**src/rtl/key_event_pkg.sv**
```systemverilog
// Shared types and helpers for the front-panel key event generator.
package key_event_pkg;

  // Debounce/repeat timebase: one tick per millisecond.
  localparam int unsigned TICK_HZ = 1000;

  typedef enum logic [2:0] {
    ST_IDLE,
    ST_PRESS_DB,
    ST_HELD,
    ST_REPEAT,
    ST_RELEASE_DB
  } key_fsm_e;

  // Counter width for the largest interval; the counter only ever holds 0..max-1.
  function automatic int unsigned cnt_width(input int unsigned debounce_ms,
                                            input int unsigned delay_ms,
                                            input int unsigned rate_ms);
    int unsigned max_v;
    max_v = debounce_ms;
    if (delay_ms > max_v) max_v = delay_ms;
    if (rate_ms > max_v) max_v = rate_ms;
    return (max_v < 2) ? 1 : $clog2(max_v);
  endfunction

endpackage

```
**src/rtl/key_event_fsm.sv**
```systemverilog
// Per-key synchroniser, debounce FSM and interval counter.
// Build option: KEY_EVENT_REPEAT_EN enables the auto-repeat state and pulse.
// Ports:
//   clk, rst_n     - clock, asynchronous active-low reset
//   tick           - 1 ms strobe shared by all keys
//   key            - raw key, active-low, asynchronous to clk
//   key_state      - debounced level (0 = pressed)
//   press_pulse    - one cycle on an accepted press
//   release_pulse  - one cycle on an accepted release
//   repeat_pulse   - one cycle per auto-repeat (tied 0 without the option)
module key_event_fsm
  import key_event_pkg::*;
#(
  parameter int unsigned DEBOUNCE_MS     = 20,
  parameter int unsigned REPEAT_DELAY_MS = 500,
  parameter int unsigned REPEAT_RATE_MS  = 100
) (
  input  logic clk,
  input  logic rst_n,
  input  logic tick,
  input  logic key,
  output logic key_state,
  output logic press_pulse,
  output logic release_pulse,
  output logic repeat_pulse
);

  localparam int unsigned CNT_W = cnt_width(DEBOUNCE_MS, REPEAT_DELAY_MS, REPEAT_RATE_MS);

  logic             sync1_q;
  logic             sync2_q;
  key_fsm_e         state_q;
  key_fsm_e         state_d;
  logic [CNT_W-1:0] cnt_q;
  logic [CNT_W-1:0] cnt_d;
  logic             key_state_d;
  logic             press_d;
  logic             release_d;
`ifdef KEY_EVENT_REPEAT_EN
  logic             repeat_q;
  logic             repeat_d;
`endif

  // Two-flop synchroniser; idles released (1).
  always_ff @(posedge clk or negedge rst_n) begin
    if (!rst_n) begin
      sync1_q <= 1'b1;
      sync2_q <= 1'b1;
    end else begin
      sync1_q <= key;
      sync2_q <= sync1_q;
    end
  end

  // State, counter and registered outputs.
  always_ff @(posedge clk or negedge rst_n) begin
    if (!rst_n) begin
      state_q       <= ST_IDLE;
      cnt_q         <= '0;
      key_state     <= 1'b1;
      press_pulse   <= 1'b0;
      release_pulse <= 1'b0;
`ifdef KEY_EVENT_REPEAT_EN
      repeat_q      <= 1'b0;
`endif
    end else begin
      state_q       <= state_d;
      cnt_q         <= cnt_d;
      key_state     <= key_state_d;
      press_pulse   <= press_d;
      release_pulse <= release_d;
`ifdef KEY_EVENT_REPEAT_EN
      repeat_q      <= repeat_d;
`endif
    end
  end

  // Next state; an interval completes on the tick that would bring cnt to its target.
  always_comb begin
    state_d     = state_q;
    cnt_d       = cnt_q;
    key_state_d = key_state;
    press_d     = 1'b0;
    release_d   = 1'b0;
`ifdef KEY_EVENT_REPEAT_EN
    repeat_d    = 1'b0;
`endif
    unique case (state_q)
      ST_IDLE: begin
        if (!sync2_q) begin
          state_d = ST_PRESS_DB;
          cnt_d   = '0;
        end
      end
      ST_PRESS_DB: begin
        if (sync2_q) begin
          state_d = ST_IDLE;
        end else if (tick) begin
          if (cnt_q == CNT_W'(DEBOUNCE_MS - 1)) begin
            state_d     = ST_HELD;
            cnt_d       = '0;
            key_state_d = 1'b0;
            press_d     = 1'b1;
          end else begin
            cnt_d = cnt_q + CNT_W'(1);
          end
        end
      end
      ST_HELD: begin
        if (sync2_q) begin
          state_d = ST_RELEASE_DB;
          cnt_d   = '0;
        end
`ifdef KEY_EVENT_REPEAT_EN
        else if (tick) begin
          if (cnt_q == CNT_W'(REPEAT_DELAY_MS - 1)) begin
            state_d  = ST_REPEAT;
            cnt_d    = '0;
            repeat_d = 1'b1;
          end else begin
            cnt_d = cnt_q + CNT_W'(1);
          end
        end
`endif
      end
`ifdef KEY_EVENT_REPEAT_EN
      ST_REPEAT: begin
        if (sync2_q) begin
          state_d = ST_RELEASE_DB;
          cnt_d   = '0;
        end else if (tick) begin
          if (cnt_q == CNT_W'(REPEAT_RATE_MS - 1)) begin
            cnt_d    = '0;
            repeat_d = 1'b1;
          end else begin
            cnt_d = cnt_q + CNT_W'(1);
          end
        end
      end
`endif
      ST_RELEASE_DB: begin
        // A re-press during release debounce resumes the hold with fresh repeat timing.
        if (!sync2_q) begin
          state_d = ST_HELD;
          cnt_d   = '0;
        end else if (tick) begin
          if (cnt_q == CNT_W'(DEBOUNCE_MS - 1)) begin
            state_d     = ST_IDLE;
            cnt_d       = '0;
            key_state_d = 1'b1;
            release_d   = 1'b1;
          end else begin
            cnt_d = cnt_q + CNT_W'(1);
          end
        end
      end
      default: begin
        state_d = ST_IDLE;
        cnt_d   = '0;
      end
    endcase
  end

`ifdef KEY_EVENT_REPEAT_EN
  assign repeat_pulse = repeat_q;
`else
  assign repeat_pulse = 1'b0;
`endif

endmodule

```
**src/rtl/key_event_gen.sv**
```systemverilog
// Front-panel key input stage: shared 1 ms prescaler plus one debounce FSM per key.
// Build option: KEY_EVENT_REPEAT_EN enables auto-repeat pulses.
// Ports:
//   clk, rst_n     - clock, asynchronous active-low reset
//   key            - raw keys, active-low, asynchronous to clk
//   key_state      - debounced levels (0 = pressed)
//   press_pulse    - one-cycle pulse per accepted press
//   release_pulse  - one-cycle pulse per accepted release
//   repeat_pulse   - one-cycle pulse per auto-repeat
//   any_pressed    - high while any debounced key is pressed
module key_event_gen
  import key_event_pkg::*;
#(
  parameter int unsigned N_KEYS          = 6,
  parameter int unsigned F_CLK           = 50000000,
  parameter int unsigned DEBOUNCE_MS     = 20,
  parameter int unsigned REPEAT_DELAY_MS = 500,
  parameter int unsigned REPEAT_RATE_MS  = 100
) (
  input  logic              clk,
  input  logic              rst_n,
  input  logic [N_KEYS-1:0] key,
  output logic [N_KEYS-1:0] key_state,
  output logic [N_KEYS-1:0] press_pulse,
  output logic [N_KEYS-1:0] release_pulse,
  output logic [N_KEYS-1:0] repeat_pulse,
  output logic              any_pressed
);

  localparam int unsigned DIV   = F_CLK / TICK_HZ;
  localparam int unsigned PRE_W = (DIV < 2) ? 1 : $clog2(DIV);

  logic [PRE_W-1:0] pre_q;
  logic             tick;

  // Terminal-count strobe; with DIV == 1 the counter sits at 0 and ticks every cycle.
  assign tick = (pre_q == PRE_W'(DIV - 1));

  // Millisecond prescaler, 0..DIV-1.
  always_ff @(posedge clk or negedge rst_n) begin
    if (!rst_n) begin
      pre_q <= '0;
    end else if (tick) begin
      pre_q <= '0;
    end else begin
      pre_q <= pre_q + PRE_W'(1);
    end
  end

  // One independent debounce FSM per key.
  for (genvar i = 0; i < int'(N_KEYS); i++) begin : g_key
    key_event_fsm #(
      .DEBOUNCE_MS     (DEBOUNCE_MS),
      .REPEAT_DELAY_MS (REPEAT_DELAY_MS),
      .REPEAT_RATE_MS  (REPEAT_RATE_MS)
    ) u_fsm (
      .clk           (clk),
      .rst_n         (rst_n),
      .tick          (tick),
      .key           (key[i]),
      .key_state     (key_state[i]),
      .press_pulse   (press_pulse[i]),
      .release_pulse (release_pulse[i]),
      .repeat_pulse  (repeat_pulse[i])
    );
  end

  // Pure OR of the registered levels, so it tracks key_state in the same cycle.
  assign any_pressed = |(~key_state);

endmodule

```
**config.mk**
```make
export PLATFORM = ihp-sg13g2
export DESIGN_NAME = key_event_gen
export DESIGN_NICKNAME = d
export VERILOG_FILES = /design/src/rtl/key_event_pkg.sv /design/src/rtl/key_event_fsm.sv /design/src/rtl/key_event_gen.sv
export SDC_FILE = /design/constraint.sdc
export NUM_CORES = 1
export LEC_CHECK = 0
export BUFFER_PORTS_ARGS = -buffer_cell sg13g2_buf_4
export CORE_MARGIN = 22
export CORE_UTILIZATION = 40
export CTS_CLUSTER_SIZE = 6
export DETAILED_ROUTE_END_ITERATION = 6
export PLACE_DENSITY = 0.64
export SYNTH_ARGS = -nofsm -noshare
export SYNTH_HDL_FRONTEND = slang
export SYNTH_HIERARCHICAL = 1
export SYNTH_SLANG_ARGS = --single-unit
```
**constraint.sdc**
```tcl
create_clock -name clk -period 2.5 [get_ports clk]
set_clock_uncertainty 0.2 [all_clocks]
set_input_delay 0.5 -clock clk [delete_from_list [all_inputs] [get_ports clk]]
set_output_delay 0.5 -clock clk [all_outputs]
set_load 0.01 [all_outputs]
```
**ihp-sg13g2_excerpts/config.mk**
```make
# Some lines of ihp-sg13g2/config.mk
# The design's config.mk overrides what is set with ?=.
export DONT_USE_CELLS += \
sg13g2_lgcp_1 \
sg13g2_sighold \
sg13g2_slgcp_1 \
sg13g2_dfrbp_2
export IO_PLACER_V ?= Metal2
export IO_PLACER_H ?= Metal3
export CORE_MARGIN ?= 17.5
export PLACE_DENSITY ?= 0.65
export MIN_ROUTING_LAYER    ?= Metal2
export MAX_ROUTING_LAYER    ?= Metal5
```
**ihp-sg13g2_excerpts/tech.lef**
```lef
# Some lines of ihp-sg13g2/lef/sg13g2_tech.lef
LAYER Metal2
  TYPE ROUTING ;
  DIRECTION VERTICAL ;
  PITCH 0.48 ;
  WIDTH 0.20 ;
END Metal2
LAYER Metal3
  TYPE ROUTING ;
  DIRECTION HORIZONTAL ;
  PITCH 0.42 ;
  WIDTH 0.20 ;
END Metal3
LAYER Metal4
  TYPE ROUTING ;
  DIRECTION VERTICAL ;
  PITCH 0.48 ;
  WIDTH 0.20 ;
END Metal4
LAYER Metal5
  TYPE ROUTING ;
  DIRECTION HORIZONTAL ;
  PITCH 0.42 ;
  WIDTH 0.20 ;
END Metal5
# Some lines of ihp-sg13g2/lef/sg13g2_stdcell.lef
SITE CoreSite
  CLASS CORE ;
  SIZE 0.48 BY 3.78 ;
END CoreSite
```
**ihp-sg13g2_excerpts/setRC.tcl**
```tcl
# Some lines of ihp-sg13g2/setRC.tcl
# Resistance in kohm and capacitance in pF, per um of wire. Final timing uses extracted values instead.
set_layer_rc -layer Metal2 -resistance 2.53519E-03 -capacitance 1.69121E-04
set_layer_rc -layer Metal3 -resistance 1.54329E-03 -capacitance 1.82832E-04
set_layer_rc -layer Metal4 -resistance 6.31424E-04 -capacitance 1.66454E-04
set_layer_rc -layer Metal5 -resistance 6.84051E-04 -capacitance 8.57431E-05
set_wire_rc -signal -resistance 2.07259E-03 -capacitance 1.73072E-04
set_wire_rc -clock -resistance 2.48603E-03 -capacitance 1.44812E-04
```
**ihp-sg13g2_excerpts/cells.lib**
```liberty
/* An excerpt, not the whole library; the values are those that the flow read. It holds, for a
   selection of cell families, the type with the most instances after synthesis (run 1). It also
   covers part of the worst setup path after layout (run 1). Some of that path's arcs have their
   delay table, with only the index points near the path's slews and loads. Further tables are
   examples, with their first few index points only. Everything else is left out. */
/* ihp-sg13g2/lib/sg13g2_stdcell_typ_1p20V_25C.lib */
library (sg13g2_stdcell_typ_1p20V_25C) {
  delay_model : table_lookup;
  capacitive_load_unit (1,pf);
  leakage_power_unit : "1pW";
  time_unit : "1ns";
  voltage_unit : "1V";
  input_threshold_pct_fall : 50;
  input_threshold_pct_rise : 50;
  nom_temperature : 25;
  nom_voltage : 1.2;
  output_threshold_pct_fall : 50;
  output_threshold_pct_rise : 50;
  slew_lower_threshold_pct_fall : 20;
  slew_lower_threshold_pct_rise : 20;
  slew_upper_threshold_pct_fall : 80;
  slew_upper_threshold_pct_rise : 80;
  operating_conditions (sg13g2_stdcell_typ_1p20V_25C) {
    process : 1;
    temperature : 25;
    voltage : 1.2;
  }
  lu_table_template (TIMING_DELAY_7x7ds1) {
    variable_1 : input_net_transition;
    variable_2 : total_output_net_capacitance;
  }
  power_lut_template (passive_POWER_7x1ds1) {
    variable_1 : input_transition_time;
  }
  cell (sg13g2_and2_1) {
    area : 9.072;
    pin (X) {
      direction : "output";
      function : "(A*B)";
      max_capacitance : 0.3;
      timing () {
        related_pin : "B";
        timing_sense : positive_unate;
        timing_type : combinational;
        cell_rise (TIMING_DELAY_7x7ds1) {
          index_1 ("0.0966, 0.174");
          index_2 ("0.0234, 0.039");
          values ( \
            "0.171414, 0.21506", \
            "0.19369, 0.237393" \
          );
        }
      }
    }
    pin (A) {
      direction : "input";
      capacitance : 0.00254256;
    }
    pin (B) {
      direction : "input";
      capacitance : 0.00253612;
    }
  }
  cell (sg13g2_buf_1) {
    area : 7.2576;
    pin (X) {
      direction : "output";
      function : "A";
      max_capacitance : 0.3;
      timing () {
        related_pin : "A";
        timing_sense : positive_unate;
        timing_type : combinational;
        cell_rise (TIMING_DELAY_7x7ds1) {
          index_1 ("0.0966, 0.174, 0.3294");
          index_2 ("0.0234, 0.039");
          values ( \
            "0.149228, 0.192875", \
            "0.170779, 0.214343", \
            "0.202704, 0.246186" \
          );
        }
      }
    }
    pin (A) {
      direction : "input";
      capacitance : 0.00226339;
    }
  }
  cell (sg13g2_dfrbpq_1) {
    area : 48.9888;
    cell_leakage_power : 510.516;
    pin (Q) {
      direction : "output";
      function : "IQ";
      max_capacitance : 0.3;
      timing () {
        related_pin : "CLK";
        timing_sense : non_unate;
        timing_type : rising_edge;
        cell_rise (TIMING_DELAY_7x7ds1) {
          index_1 ("0.0186, 0.0966");
          index_2 ("0.0234, 0.039");
          values ( \
            "0.221556, 0.264872", \
            "0.259702, 0.303134" \
          );
        }
      }
    }
    pin (CLK) {
      direction : "input";
      capacitance : 0.00276968;
      internal_power () {
        rise_power (passive_POWER_7x1ds1) {
          index_1 ("0.0186, 0.0966");
          values ( \
            "0.0110468, 0.0106605" \
          );
        }
      }
    }
    pin (D) {
      direction : "input";
      capacitance : 0.00141962;
    }
    pin (RESET_B) {
      direction : "input";
      capacitance : 0.00508666;
    }
    ff (IQ,IQN) {
      clear : "RESET_B'";
      clocked_on : "CLK";
      next_state : "D";
    }
  }
  cell (sg13g2_nand2_1) {
    area : 7.2576;
    cell_leakage_power : 81.2456;
    pin (Y) {
      direction : "output";
      function : "!(A*B)";
      max_capacitance : 0.3;
    }
    pin (A) {
      direction : "input";
      capacitance : 0.00288593;
    }
    pin (B) {
      direction : "input";
      capacitance : 0.00297812;
    }
  }
  cell (sg13g2_nand4_1) {
    area : 10.8864;
    pin (Y) {
      direction : "output";
      function : "!(A*B*C*D)";
      max_capacitance : 0.3;
      timing () {
        related_pin : "A";
        timing_sense : negative_unate;
        timing_type : combinational;
        cell_fall (TIMING_DELAY_7x7ds1) {
          index_1 ("0.0966, 0.174");
          index_2 ("0.001, 0.0234, 0.039");
          values ( \
            "0.0832838, 0.269501, 0.392465", \
            "0.101703, 0.302745, 0.426483" \
          );
        }
      }
    }
    pin (A) {
      direction : "input";
      capacitance : 0.00287103;
    }
    pin (B) {
      direction : "input";
      capacitance : 0.00301034;
    }
    pin (C) {
      direction : "input";
      capacitance : 0.00302907;
    }
    pin (D) {
      direction : "input";
      capacitance : 0.00299934;
    }
  }
  cell (sg13g2_nor4_2) {
    area : 21.7728;
    pin (Y) {
      direction : "output";
      function : "!(A+B+C+D)";
      max_capacitance : 0.6;
      timing () {
        related_pin : "C";
        timing_sense : negative_unate;
        timing_type : combinational;
        cell_rise (TIMING_DELAY_7x7ds1) {
          index_1 ("0.0966, 0.174");
          index_2 ("0.001, 0.0468");
          values ( \
            "0.115165, 0.392629", \
            "0.13108, 0.416917" \
          );
        }
      }
    }
    pin (A) {
      direction : "input";
      capacitance : 0.00575888;
    }
    pin (B) {
      direction : "input";
      capacitance : 0.00571716;
    }
    pin (C) {
      direction : "input";
      capacitance : 0.00567206;
    }
    pin (D) {
      direction : "input";
      capacitance : 0.00553397;
    }
  }
  cell (sg13g2_o21ai_1) {
    area : 9.072;
    cell_leakage_power : 126.64;
    pin (Y) {
      direction : "output";
      function : "!((A1+A2)*B1)";
      max_capacitance : 0.3;
      timing () {
        related_pin : "A1";
        timing_sense : negative_unate;
        timing_type : combinational;
        cell_rise (TIMING_DELAY_7x7ds1) {
          index_1 ("0.0966, 0.174, 0.3294");
          index_2 ("0.001, 0.0234, 0.039");
          values ( \
            "0.0953483, 0.256032, 0.363672", \
            "0.113884, 0.283765, 0.391799", \
            "0.14018, 0.334521, 0.447091" \
          );
        }
      }
    }
    pin (A1) {
      direction : "input";
      capacitance : 0.00337155;
    }
    pin (A2) {
      direction : "input";
      capacitance : 0.0033406;
    }
    pin (B1) {
      direction : "input";
      capacitance : 0.00320963;
    }
  }
}
```
**Yosys cells after proc, flatten, opt, wreduce, memory -nomap -nowiden**

Index checks and enable logic that the tools add are counted.

- Flip-flop bits (word level): 118
- Bits of input ports: 8
- Output and inout port bits: 25
- Logic and storage cells: 354

- Add/subtract/negate cells: 7
- Eq/ne operators: 97
- Muxes and demuxes: 175
- Bitwise logic cells: 1
- Reductions and logical operators: 31

Operators by type and width:

| kind | number |
|---|---|
| $mux W9 | 36 |
| $pmux W9 S4 | 6 |
| $mux W3 | 48 |
| $mux W1 | 72 |
| $pmux W3 S4 | 6 |
| $add A9 B1 Y9 const B | 6 |
| $eq A9 B5 Y1 const B | 6 |
| $ne A2 B1 Y1 const B | 26 |
| $ne A2 B2 Y1 const B | 22 |
| $reduce_and A7 Y1 | 6 |
| $reduce_and A6 Y1 | 6 |
| $ne A3 B3 Y1 const B | 11 |
| $ne A3 B1 Y1 const B | 7 |
| $eq A3 B1 Y1 const B | 6 |
| $eq A3 B2 Y1 const B | 6 |
| $eq A3 B3 Y1 const B | 6 |
| $logic_not A3 Y1 | 6 |
| $ne A3 B2 Y1 const B | 6 |
| $reduce_and A3 Y1 | 6 |
| $add A16 B1 Y16 const B | 1 |
| $eq A16 B16 Y1 const B | 1 |
| $mux W16 | 1 |
| $pmux W1 S2 | 6 |
| $reduce_bool A2 Y1 | 6 |
| other kinds (2) | 2 |

**Longest topological paths before layout**

Gate-level depths: netlist (run 1).

- Word-level depth: 5
- Depth in mapped cells: 10
- Mapped depth without buffers: 8

**By module**

Netlist (run 1), hierarchy kept.

By module, submodules not included:

| module | times used | cells each | area each (um^2) | seq. area each (um^2) |
|---|---|---|---|---|
| key_event_fsm (g_key[0].u_fsm ...) | 5 | 144 | 2110.0 | 832.8 |
| key_event_fsm (g_key[4].u_fsm) | 1 | 128 | 1910.3 | 832.8 |
| key_event_gen | 1 | 72 | 1424.3 | 783.8 |

**Least setup slack after synthesis (run 1)**

OpenSTA, ideal clock, no wires.

- Kind: register -> register
- Start point: register pre_q[1]
- End point: register g_key[4].u_fsm.cnt_q[8]
- Setup time: 0.128 ns
- Arrival: 1.413 ns
- Required time: 2.172 ns
- Setup slack: 0.758 ns
- Cell stages (with the launch flop): 11
- Buffers on the path: 2
- Period minus slack after synthesis: 1.742 ns
- Cell sequence: dfrbpq_1 -> nand4_1 -> buf_4 -> nor4_2 -> and2_1 -> buf_8 -> and4_1 -> and2_1 -> nand4_1 -> nand3b_1 -> o21ai_1

- Word-level cells in the longest chain between the ends: 4
- Elaborated cells on any way between the ends: 5
- Classes of those cells: eq/ne (1); mux (4)

RTL lines:

| what | line | source |
|---|---|---|
| start: declaration | key_event_gen.sv:33 | `logic [PRE_W-1:0] pre_q;` |
| start signal: assignment | key_event_gen.sv:46 | `pre_q <= pre_q + PRE_W'(1);` |
| $eq A16 B16 Y1 * | key_event_gen.sv:37 | `assign tick = (pre_q == PRE_W'(DIV - 1));` |
| via tick | key_event_gen.sv:34 | `logic tick;` |
| $mux W9 * | - |  |
| $mux W9 (on tied branches) | - |  |
| $pmux W9 S4 * | - |  |
| end signal: assignment | key_event_fsm.sv:68 | `cnt_q <= cnt_d;` |
| end: declaration | key_event_fsm.sv:34 | `logic [CNT_W-1:0] cnt_q;` |

Mark *: on every way through the listed nets, which the timed path passes. The rest lies on a longest branch. The select of a mux whose other input is x is not followed.
A chain may end at the register's enable or synchronous reset.

**Final worst setup path (run 1)**

- Start point: register pre_q[0]
- End point: register g_key[0].u_fsm.key_state

- Word-level cells in the longest chain between the ends: 3
- Elaborated cells on any way between the ends: 4
- Classes of those cells: eq/ne (3); reduce/logical (1)

RTL lines:

| what | line | source |
|---|---|---|
| $eq A16 B16 Y1 * | key_event_gen.sv:37 |  |
| $ne A2 B1 Y1 (no source line) | - |  |
| $reduce_and A7 Y1 (no source line) * | - |  |
| end signal: assignment | key_event_fsm.sv:69 | `key_state <= key_state_d;` |
| end: declaration | key_event_fsm.sv:22 | `output logic key_state,` |

Mark *: on every way between the ends. The rest lies on a longest branch, timed or not.

**The excerpt's cells in the synthesized netlist (run 1)**

Instances and area:

| cell | number | area (um^2) |
|---|---|---|
| dfrbpq_1 | 118 | 5780.7 |
| o21ai_1 | 89 | 807.4 |
| nand2_1 | 66 | 479.0 |
| nand4_1 | 38 | 413.7 |
| and2_1 | 15 | 136.1 |
| buf_1 | 6 | 43.5 |
| nor4_2 | 2 | 43.5 |
| other types (30) | 586 | 6180.5 |
| all cells | 920 | 13884.4 |

**Worst setup path after layout (run 1), arc by arc**

Extracted parasitics: loads include the wires, and delays are computed at the effective capacitance, not at the whole load.

- Kind: register -> register
- Clock arrival at the launching flip-flop: 0.3695 ns

Arcs:

| cell | timing arc | edges | wire delay to the input (ns) | slew at the input (ns) | fanout | output load (pF) | cell delay (ns) | output arrival (ns) |
|---|---|---|---|---|---|---|---|---|
| dfrbpq_1 | CLK to Q | rise to rise | 0.0000 | 0.0232 | 6 | 0.0273 | 0.2344 | 0.6039 |
| nand4_1 | A to Y | rise to fall | 0.0002 | 0.1164 | 2 | 0.0114 | 0.1760 | 0.7802 |
| nor4_2 | C to Y | fall to rise | 0.0001 | 0.1632 | 2 | 0.0074 | 0.1683 | 0.9486 |
| and2_1 | B to X | rise to rise | 0.0000 | 0.1339 | 8 | 0.0361 | 0.2173 | 1.1659 |
| buf_1 | A to X | rise to rise | 0.0004 | 0.1548 | 7 | 0.0389 | 0.2081 | 1.3744 |
| and3_2 | A to X | rise to rise | 0.0008 | 0.1640 | 8 | 0.0344 | 0.2362 | 1.6113 |
| nand4_1 | C to Y | rise to fall | 0.0006 | 0.0963 | 5 | 0.0221 | 0.2760 | 1.8879 |
| o21ai_1 | A1 to Y | fall to rise | 0.0004 | 0.2720 | 1 | 0.0047 | 0.1612 | 2.0495 |
| nand3_1 | A to Y | rise to fall | 0.0000 | 0.1074 | 1 | 0.0028 | 0.0837 | 2.1332 |

- Arrival: 2.1332 ns
- Required time: 2.5377 ns
- Setup slack: 0.4045 ns

==> flow_metrics.env, run 1 <==
export IMPL_grt_pass1_vias=6972
export IMPL_io_pins=33
export IMPL_max_stage_delay_ns=0.28
export IMPL_cp_slowest_cell="nand4_1"
export IMPL_cp_start_kind="register"
export IMPL_antenna_found_initial=0
export IMPL_max_freq_mhz=477
export IMPL_port_buffers=26
export IMPL_setup_worst_path_class="register to register"
export IMPL_final_nets=1032
export IMPL_setup_viol=0
export IMPL_cp_end_kind="register"
export IMPL_cts_buffer_depth=3
export IMPL_worstPathArrival_ns=2.13
export IMPL_metal4WireLength_um=575
export IMPL_drt_iter0_drc=365
export IMPL_cts_tree="done"
export IMPL_drt_wl_total_um=25300
export IMPL_syn_avg_cell_area_sq_um=15.1
export IMPL_viasPerCell=6.68
export IMPL_status="complete, but fails checks"
export IMPL_cts_sinks=118
export IMPL_critPathRequiredTime_ns=2.54
export IMPL_rsz0062_at_grt="no"
export IMPL_fillCellCount=2073
export IMPL_path_cells="nand4_1, nor4_2, and2_1, buf_1, and3_2, nand4_1, o21ai_1, nand3_1"
export IMPL_synth_top_flop_cell="dfrbpq_1"
export IMPL_finalPower_mw=5.35
export IMPL_post_route_period_util=0.838
export IMPL_fin_util=0.453
export IMPL_seqCellArea_sq_um=5780
export IMPL_track_usage=0.0655
export IMPL_dpl_hpwl_um=18300
export IMPL_antenna_left=0
export IMPL_cts_max_level=5
export IMPL_firstDrtPassIters=5
export IMPL_reg2reg_to="g_key[0].u_fsm/key_state"
export IMPL_hold_depth=0
export IMPL_power_density_nw_per_um2=343
export IMPL_ys_seq_area_frac=0.416
export IMPL_slew_viol_final=0
export IMPL_grt_pass1_wl_um=41900
export IMPL_drv_cap=0
export IMPL_syn_nets=928
export IMPL_tightestPinTransition_ns=0.442
export IMPL_worstPathMaxFanout=8
export IMPL_synth_seq_cells=118
export IMPL_multiInputGateArea_sq_um=6870
export IMPL_syn_to_final_growth_pct=12.2
export IMPL_max_vdd_ir_drop_uv=13900
export IMPL_cts_resized=0
export IMPL_cp_endpoint="g_key[0].u_fsm/key_state"
export IMPL_drive_gt1_frac=0.0959
export IMPL_fin_crit_ns=2.10
export IMPL_relSlewSlack=0.824
export IMPL_drc=0
export IMPL_hold_violations=0
export IMPL_initial_core_util=0.404
export IMPL_die_area_sq_um=53000
export IMPL_antenna_cells=0
export IMPL_die_height_um=230
export IMPL_netlist_instances=920
export IMPL_power_leakage_nw=1270
export IMPL_syn_area_sq_um=13900
export IMPL_yosysWarningCount=9
export IMPL_synthDistinctLibCells=37
export IMPL_cts_buffers=49
export IMPL_grt_overflow=0
export IMPL_clk_latency_ns=0.37
export IMPL_route_metal3_wl_um=11200
export IMPL_ff2ff_path_depth=8
export IMPL_place_gp_congestion=0.474
export IMPL_drt_metal2_wl_um=13400
export IMPL_hold_class="register to register"
export IMPL_die_x_um=230
export IMPL_vias=6897
export IMPL_crit_top_cell="nand4_1"
export IMPL_clkSlewWorstSetupHoldPaths_ns=0.02
export IMPL_tns_ns=0
export IMPL_rows=49
export IMPL_cp_startpoint="pre_q[0]"
export IMPL_fanout_violations=1
export IMPL_cts_root_buf="buf_8"
export IMPL_r2r_start="pre_q[0]"
export IMPL_n_tap_cell=0
export IMPL_violations="max-fanout violations"
export IMPL_grt_max_degree=17
export IMPL_core_area_sq_um=34400
export IMPL_rrSetupSlack_ns=0.40
export IMPL_maxUsedRoutingLayer="Metal5"
export IMPL_wl_per_cell_um=24.5
[synthesized netlist by cell type, types with 16 or more instances]
library cell | number | area (sq um)
nand2b_1 | 17 | 154
inv_1 | 61 | 332
nand4_1 | 38 | 414
or2_1 | 19 | 172
buf_4 | 22 | 319
o21ai_1 | 89 | 807
nor2_1 | 56 | 406
nand3_1 | 65 | 590
buf_8 | 19 | 448
nand2_1 | 66 | 479
nor2b_1 | 48 | 435
a22oi_1 | 32 | 347
nor3_1 | 24 | 218
dfrbpq_1 | 118 | 5780
a21oi_1 | 47 | 426
nand3b_1 | 17 | 216
or3_1 | 16 | 203
nor4_1 | 25 | 272
[registers in the layout, indices dropped and copies added, names as in the netlist]
name and flops:
g_key.u_fsm/sync2_q 6, g_key.u_fsm/key_state 6, g_key.u_fsm/press_pulse 6, g_key.u_fsm/state_q 18
pre_q 16, g_key.u_fsm/cnt_q 54, g_key.u_fsm/release_pulse 6, g_key.u_fsm/sync1_q 6
[through the flow]
stage               hold WS, ns  area, sq um  setup WS [ns]  cells
floorplan               -0.0164        13900          0.758    920
global placement        -0.0163        13900          0.503    968
detailed placement      -0.0158        13900          0.401    968
CTS                      0.0233        15600          0.392   1032
global route             0.0171        15600          0.130   1032
finish                   0.0220        15600          0.405   1032
[final cells by class]
cell class,count,share of cell area
repair buffers,105,0.0639
multi-input cells,683,0.441
flip-flops and latches,118,0.371
tie cells,6,0.00279
inverters,61,0.0213
clock buffers,49,0.0965
clock inverters,10,0.00349
[layer usage]
| layer | vias up | GRT usage |
|---|---|---|
| Metal4 | 2 | 0 |
| Metal5 | - | 0 |
| Metal3 | 131 | 0.105 |
| Metal1 | 3604 | - |
| Metal2 | 3160 | 0.164 |
[worst max-delay path: cells and delay by family (launching register included)]
kind	cells	cell delay, ns
buffers and inverters	1	0.21
DFF	1	0.23
AOI/OAI and AO/OA	1	0.16
and+or+nand+nor	6	1.17
[repair_timing]
action | in CTS | in global routing
setup buffers | 0 | 0
endpoints found under the hold margin | 5 | 0
hold buffers | 5 | 0
[power by group]
part | internal [mW] | switching, mW
Clock | 1.90 | 0.745
Sequential | 2.56 | 0.00974
Combinational | 0.0435 | 0.0924
Total | 4.50 | 0.848
[cell families (layout without fill, tap and decap cells)]
group,count (synthesis),after routing,share of synthesized area
flops,118,118,0.416
simple gates,464,464,0.324
mux,16,16,0.0210
compound gates,189,189,0.135
other cells,6,6,0.00314
buf+inv,113,225,0.0856
xor+xnor,14,14,0.0146
[worst min-delay path by stage]
| stage | from | end | slack (ns) |
|---|---|---|---|
| after detailed placement | g_key[0].u_fsm/sync1_q | g_key[0].u_fsm/sync2_q | -0.02 |
| after floorplan | g_key[0].u_fsm/sync1_q | g_key[0].u_fsm/sync2_q | -0.02 |
| final | g_key[4].u_fsm/sync1_q | g_key[4].u_fsm/sync2_q | 0.02 |
| after global routing | key[0] | g_key[0].u_fsm/sync1_q | 0.02 |
| after CTS | g_key[4].u_fsm/sync1_q | g_key[4].u_fsm/sync2_q | 0.02 |
| after global placement | g_key[0].u_fsm/sync1_q | g_key[0].u_fsm/sync2_q | -0.02 |
[cell usage in the layout, fill, tap and decap left out, drive strengths merged, types with 38 or more instances in the layout]
master	n
o21ai	89
buf	149
inv	71
nand4	38
a21oi	47
nand3	65
nor2	64
dfrbpq	118
nor2b	49
nand2	66
No activity file was read; power rests on OpenSTA's default activity.
==> run 2, diff against run 1 <==
ABC_AREA = 1   (was not set)
PLACE_DENSITY = 0.65   (was 0.64)
clock period = 1.94 ns   (was 2.5 ns; I/O delays follow)
==> run 2 against run 1 <==
Compared with the run above: the flow still finishes with violations (max-fanout violations); core utilization increased by 6.0 points; sequential power increased by 42%; non-clock buffer count increased by 2; area after synthesis decreased by 24%.
==> flow_metrics.env, run 2 <==
export IMPL_status="complete, but fails checks"
export IMPL_violations="max-fanout violations"
export IMPL_yosysWarningCount=9
export IMPL_ys_seq_area_frac=0.549
export IMPL_rsz0062_at_grt="yes"
export IMPL_reg_top3="g_key.u_fsm/cnt_q x54, g_key.u_fsm/state_q x18, pre_q x16"
export IMPL_synthTopCellsByArea="dfrbpq_1 55%, nand2_1 6.5%, inv_1 6.4%"
export IMPL_final_area_sq_um=13200
export IMPL_final_nets=843
export IMPL_syn_avg_cell_area_sq_um=15.3
export IMPL_setup_worst_path_class="register to register"
export IMPL_drt_wl_total_um=17300
export IMPL_wl_per_cell_um=20.5
export IMPL_clkSlewWorstSetupHoldPaths_ns=0.02
export IMPL_die_x_um=206
export IMPL_grt_pass1_wl_um=28700
export IMPL_metal4WireLength_um=638
export IMPL_syn_to_final_growth_pct=25.1
export IMPL_cp_slowest_cell="dfrbpq_1"
export IMPL_drv_cap=0
export IMPL_hold_violations=0
export IMPL_dpl_cell_area_sq_um=11200
export IMPL_die_height_um=206
export IMPL_slew_viol_final=0
export IMPL_clk_latency_ns=0.36
export IMPL_fin_crit_ns=1.85
export IMPL_syn_area_sq_um=10500
export IMPL_fanout_violations=1
export IMPL_synth_top_flop_cell="dfrbpq_1"
export IMPL_hold_class="input pin to async pin"
export IMPL_synthTopCellsByCount="124 x inv_1, 118 x dfrbpq_1, 94 x nand2_1"
export IMPL_power_leakage_nw=879
export IMPL_cts_tree="done"
export IMPL_drt_iter0_drc=259
export IMPL_netlist_instances=688
export IMPL_grt_max_degree=17
export IMPL_mostFrequentLayoutCell="inv_1"
export IMPL_cts_sinks=118
export IMPL_place_ws_ns=0.0523
export IMPL_cts_root_buf="buf_8"
export IMPL_drt_metal2_wl_um=9600
export IMPL_final_cell_mix="133 x inv_1, 116 x dfrbpq_1, 93 x nand2_1, 59 x buf_1, 55 x nor2_1"
export IMPL_grt_overflow=0
export IMPL_max_vdd_ir_drop_uv=6510
export IMPL_largest_register="g_key.u_fsm/cnt_q"
export IMPL_firstDrtPassIters=4
export IMPL_power_density_nw_per_um2=646
export IMPL_grt_pass1_vias=4935
export IMPL_track_usage=0.0556
export IMPL_antenna_left=0
export IMPL_cp_end_kind="register"
export IMPL_cp_num_buf_inv=6
export IMPL_post_route_period_util=0.952
export IMPL_cts_max_level=5
export IMPL_antenna_cells=0
export IMPL_setup_viol=0
export IMPL_yosys_area_top_type="dfrbpq_1"
export IMPL_max_stage_delay_ns=0.18
export IMPL_tightestPinTransition_ns=0.254
export IMPL_drive_gt1_frac=0.184
export IMPL_port_buffers=26
export IMPL_critPathRequiredTime_ns=1.97
export IMPL_synth_top_cell_area_share=0.549
export IMPL_largest_reg_flops=54
export IMPL_route_metal3_wl_um=7030
export IMPL_cts_buffer_depth=3
export IMPL_fin_util=0.513
export IMPL_rows=42
export IMPL_path_cells="inv_1, nand2_2, nor3_2, nand4_1, inv_2, buf_8, nand2_2, nor2b_2, nand3_1, nor3_2, buf_1, buf_1, buf_1, nand3_1, o21ai_1"
export IMPL_crit_family="simple AND/OR/NAND/NOR gates"
export IMPL_max_freq_mhz=541
export IMPL_dpl_hpwl_um=12400
export IMPL_worstPathMaxFanout=7
export IMPL_relSlewSlack=0.899
export IMPL_n_tap_cell=0
export IMPL_viasPerCell=5.79
export IMPL_core_area_sq_um=25700
export IMPL_drc=0
export IMPL_yosysMostFrequentCell="inv_1"
export IMPL_place_gp_congestion=0.497
export IMPL_syn_nets=696
export IMPL_cts_buffers=49
export IMPL_die_area_sq_um=42600
export IMPL_io_pins=33
export IMPL_initial_core_util=0.410
export IMPL_setup_slack_ns=0.0929
export IMPL_crit_top_cell="buf_1"
export IMPL_antenna_found_initial=0
export IMPL_synth_seq_cells=118
export IMPL_worstPathArrival_ns=1.88
export IMPL_finalPower_mw=8.51
export IMPL_vias=4884
export IMPL_cp_start_kind="register"
export IMPL_synthDistinctLibCells=27
## run 2: per-stage QoR
step           cells  hold slack, ns  setup TNS [ns]
2_1_floorplan    688         -0.0164               0
3_3_place_gp     753         -0.0161               0
3_5_place_dp     753         -0.0158               0
4_1_cts          824          0.0358               0
5_1_grt          843          0.0301         -0.0844
6_report         843          0.0427               0
## run 2: cells by family after synthesis
group | Yosys count | share of synthesized area
buffers and inverters | 143 | 0.0771
AO/OA/AOI/OAI | 101 | 0.0908
AND/OR/NAND/NOR | 314 | 0.271
flip-flops | 118 | 0.549
other | 6 | 0.00413
XOR/XNOR | 6 | 0.00827
## run 2: final timing paths
path | from | endpoint | slack (ns) | depth (start not counted)
min in group clk | pre_q[0] | pre_q[0] | 0.07 | 1
max reg2reg | pre_q[7] | g_key[5].u_fsm/cnt_q[6] | 0.09 | 15
min | rst_n | g_key[0].u_fsm/press_pulse | 0.04 | 1
max in group asynchronous | rst_n | g_key[2].u_fsm/cnt_q[1] | 0.99 | 3
min reg2reg | pre_q[0] | pre_q[0] | 0.07 | 1
max | pre_q[7] | g_key[5].u_fsm/cnt_q[6] | 0.09 | 15
## run 2: final cells by class
cell class / instances / area [sq um]
multi-input cells: 421 / 3920
tie cells: 6 / 43.5
clock buffers: 49 / 1500
inverters: 132 / 735
flip-flops and latches: 118 / 5780
fillers: 1405 / 12500
clock inverters: 10 / 54.4
repair buffers: 107 / 1140
## run 2: where the power goes
part           total, mW  switching, mW  internal [mW]
Combinational       1.48           1.00          0.480
Clock               3.39          0.936           2.45
Sequential          3.64         0.0999           3.54
Total               8.51           2.04           6.47
## run 2: timing repair
item / 4_1_cts / 5_1_grt
hold buffers: 12 / 0
endpoints found under the setup margin: 0 / 35
hold endpoints to repair: 12 / 0
gates resized for setup: 0 / 11
setup buffers: 0 / 19
## run 2: metal layers
metal	up-vias	part of all wire	track usage
Metal3	117	0.41	0.0849
Metal5	-	0.00023	0
Metal1	2603	-	-
Metal4	2	0.037	0.00105
Metal2	2162	0.56	0.143
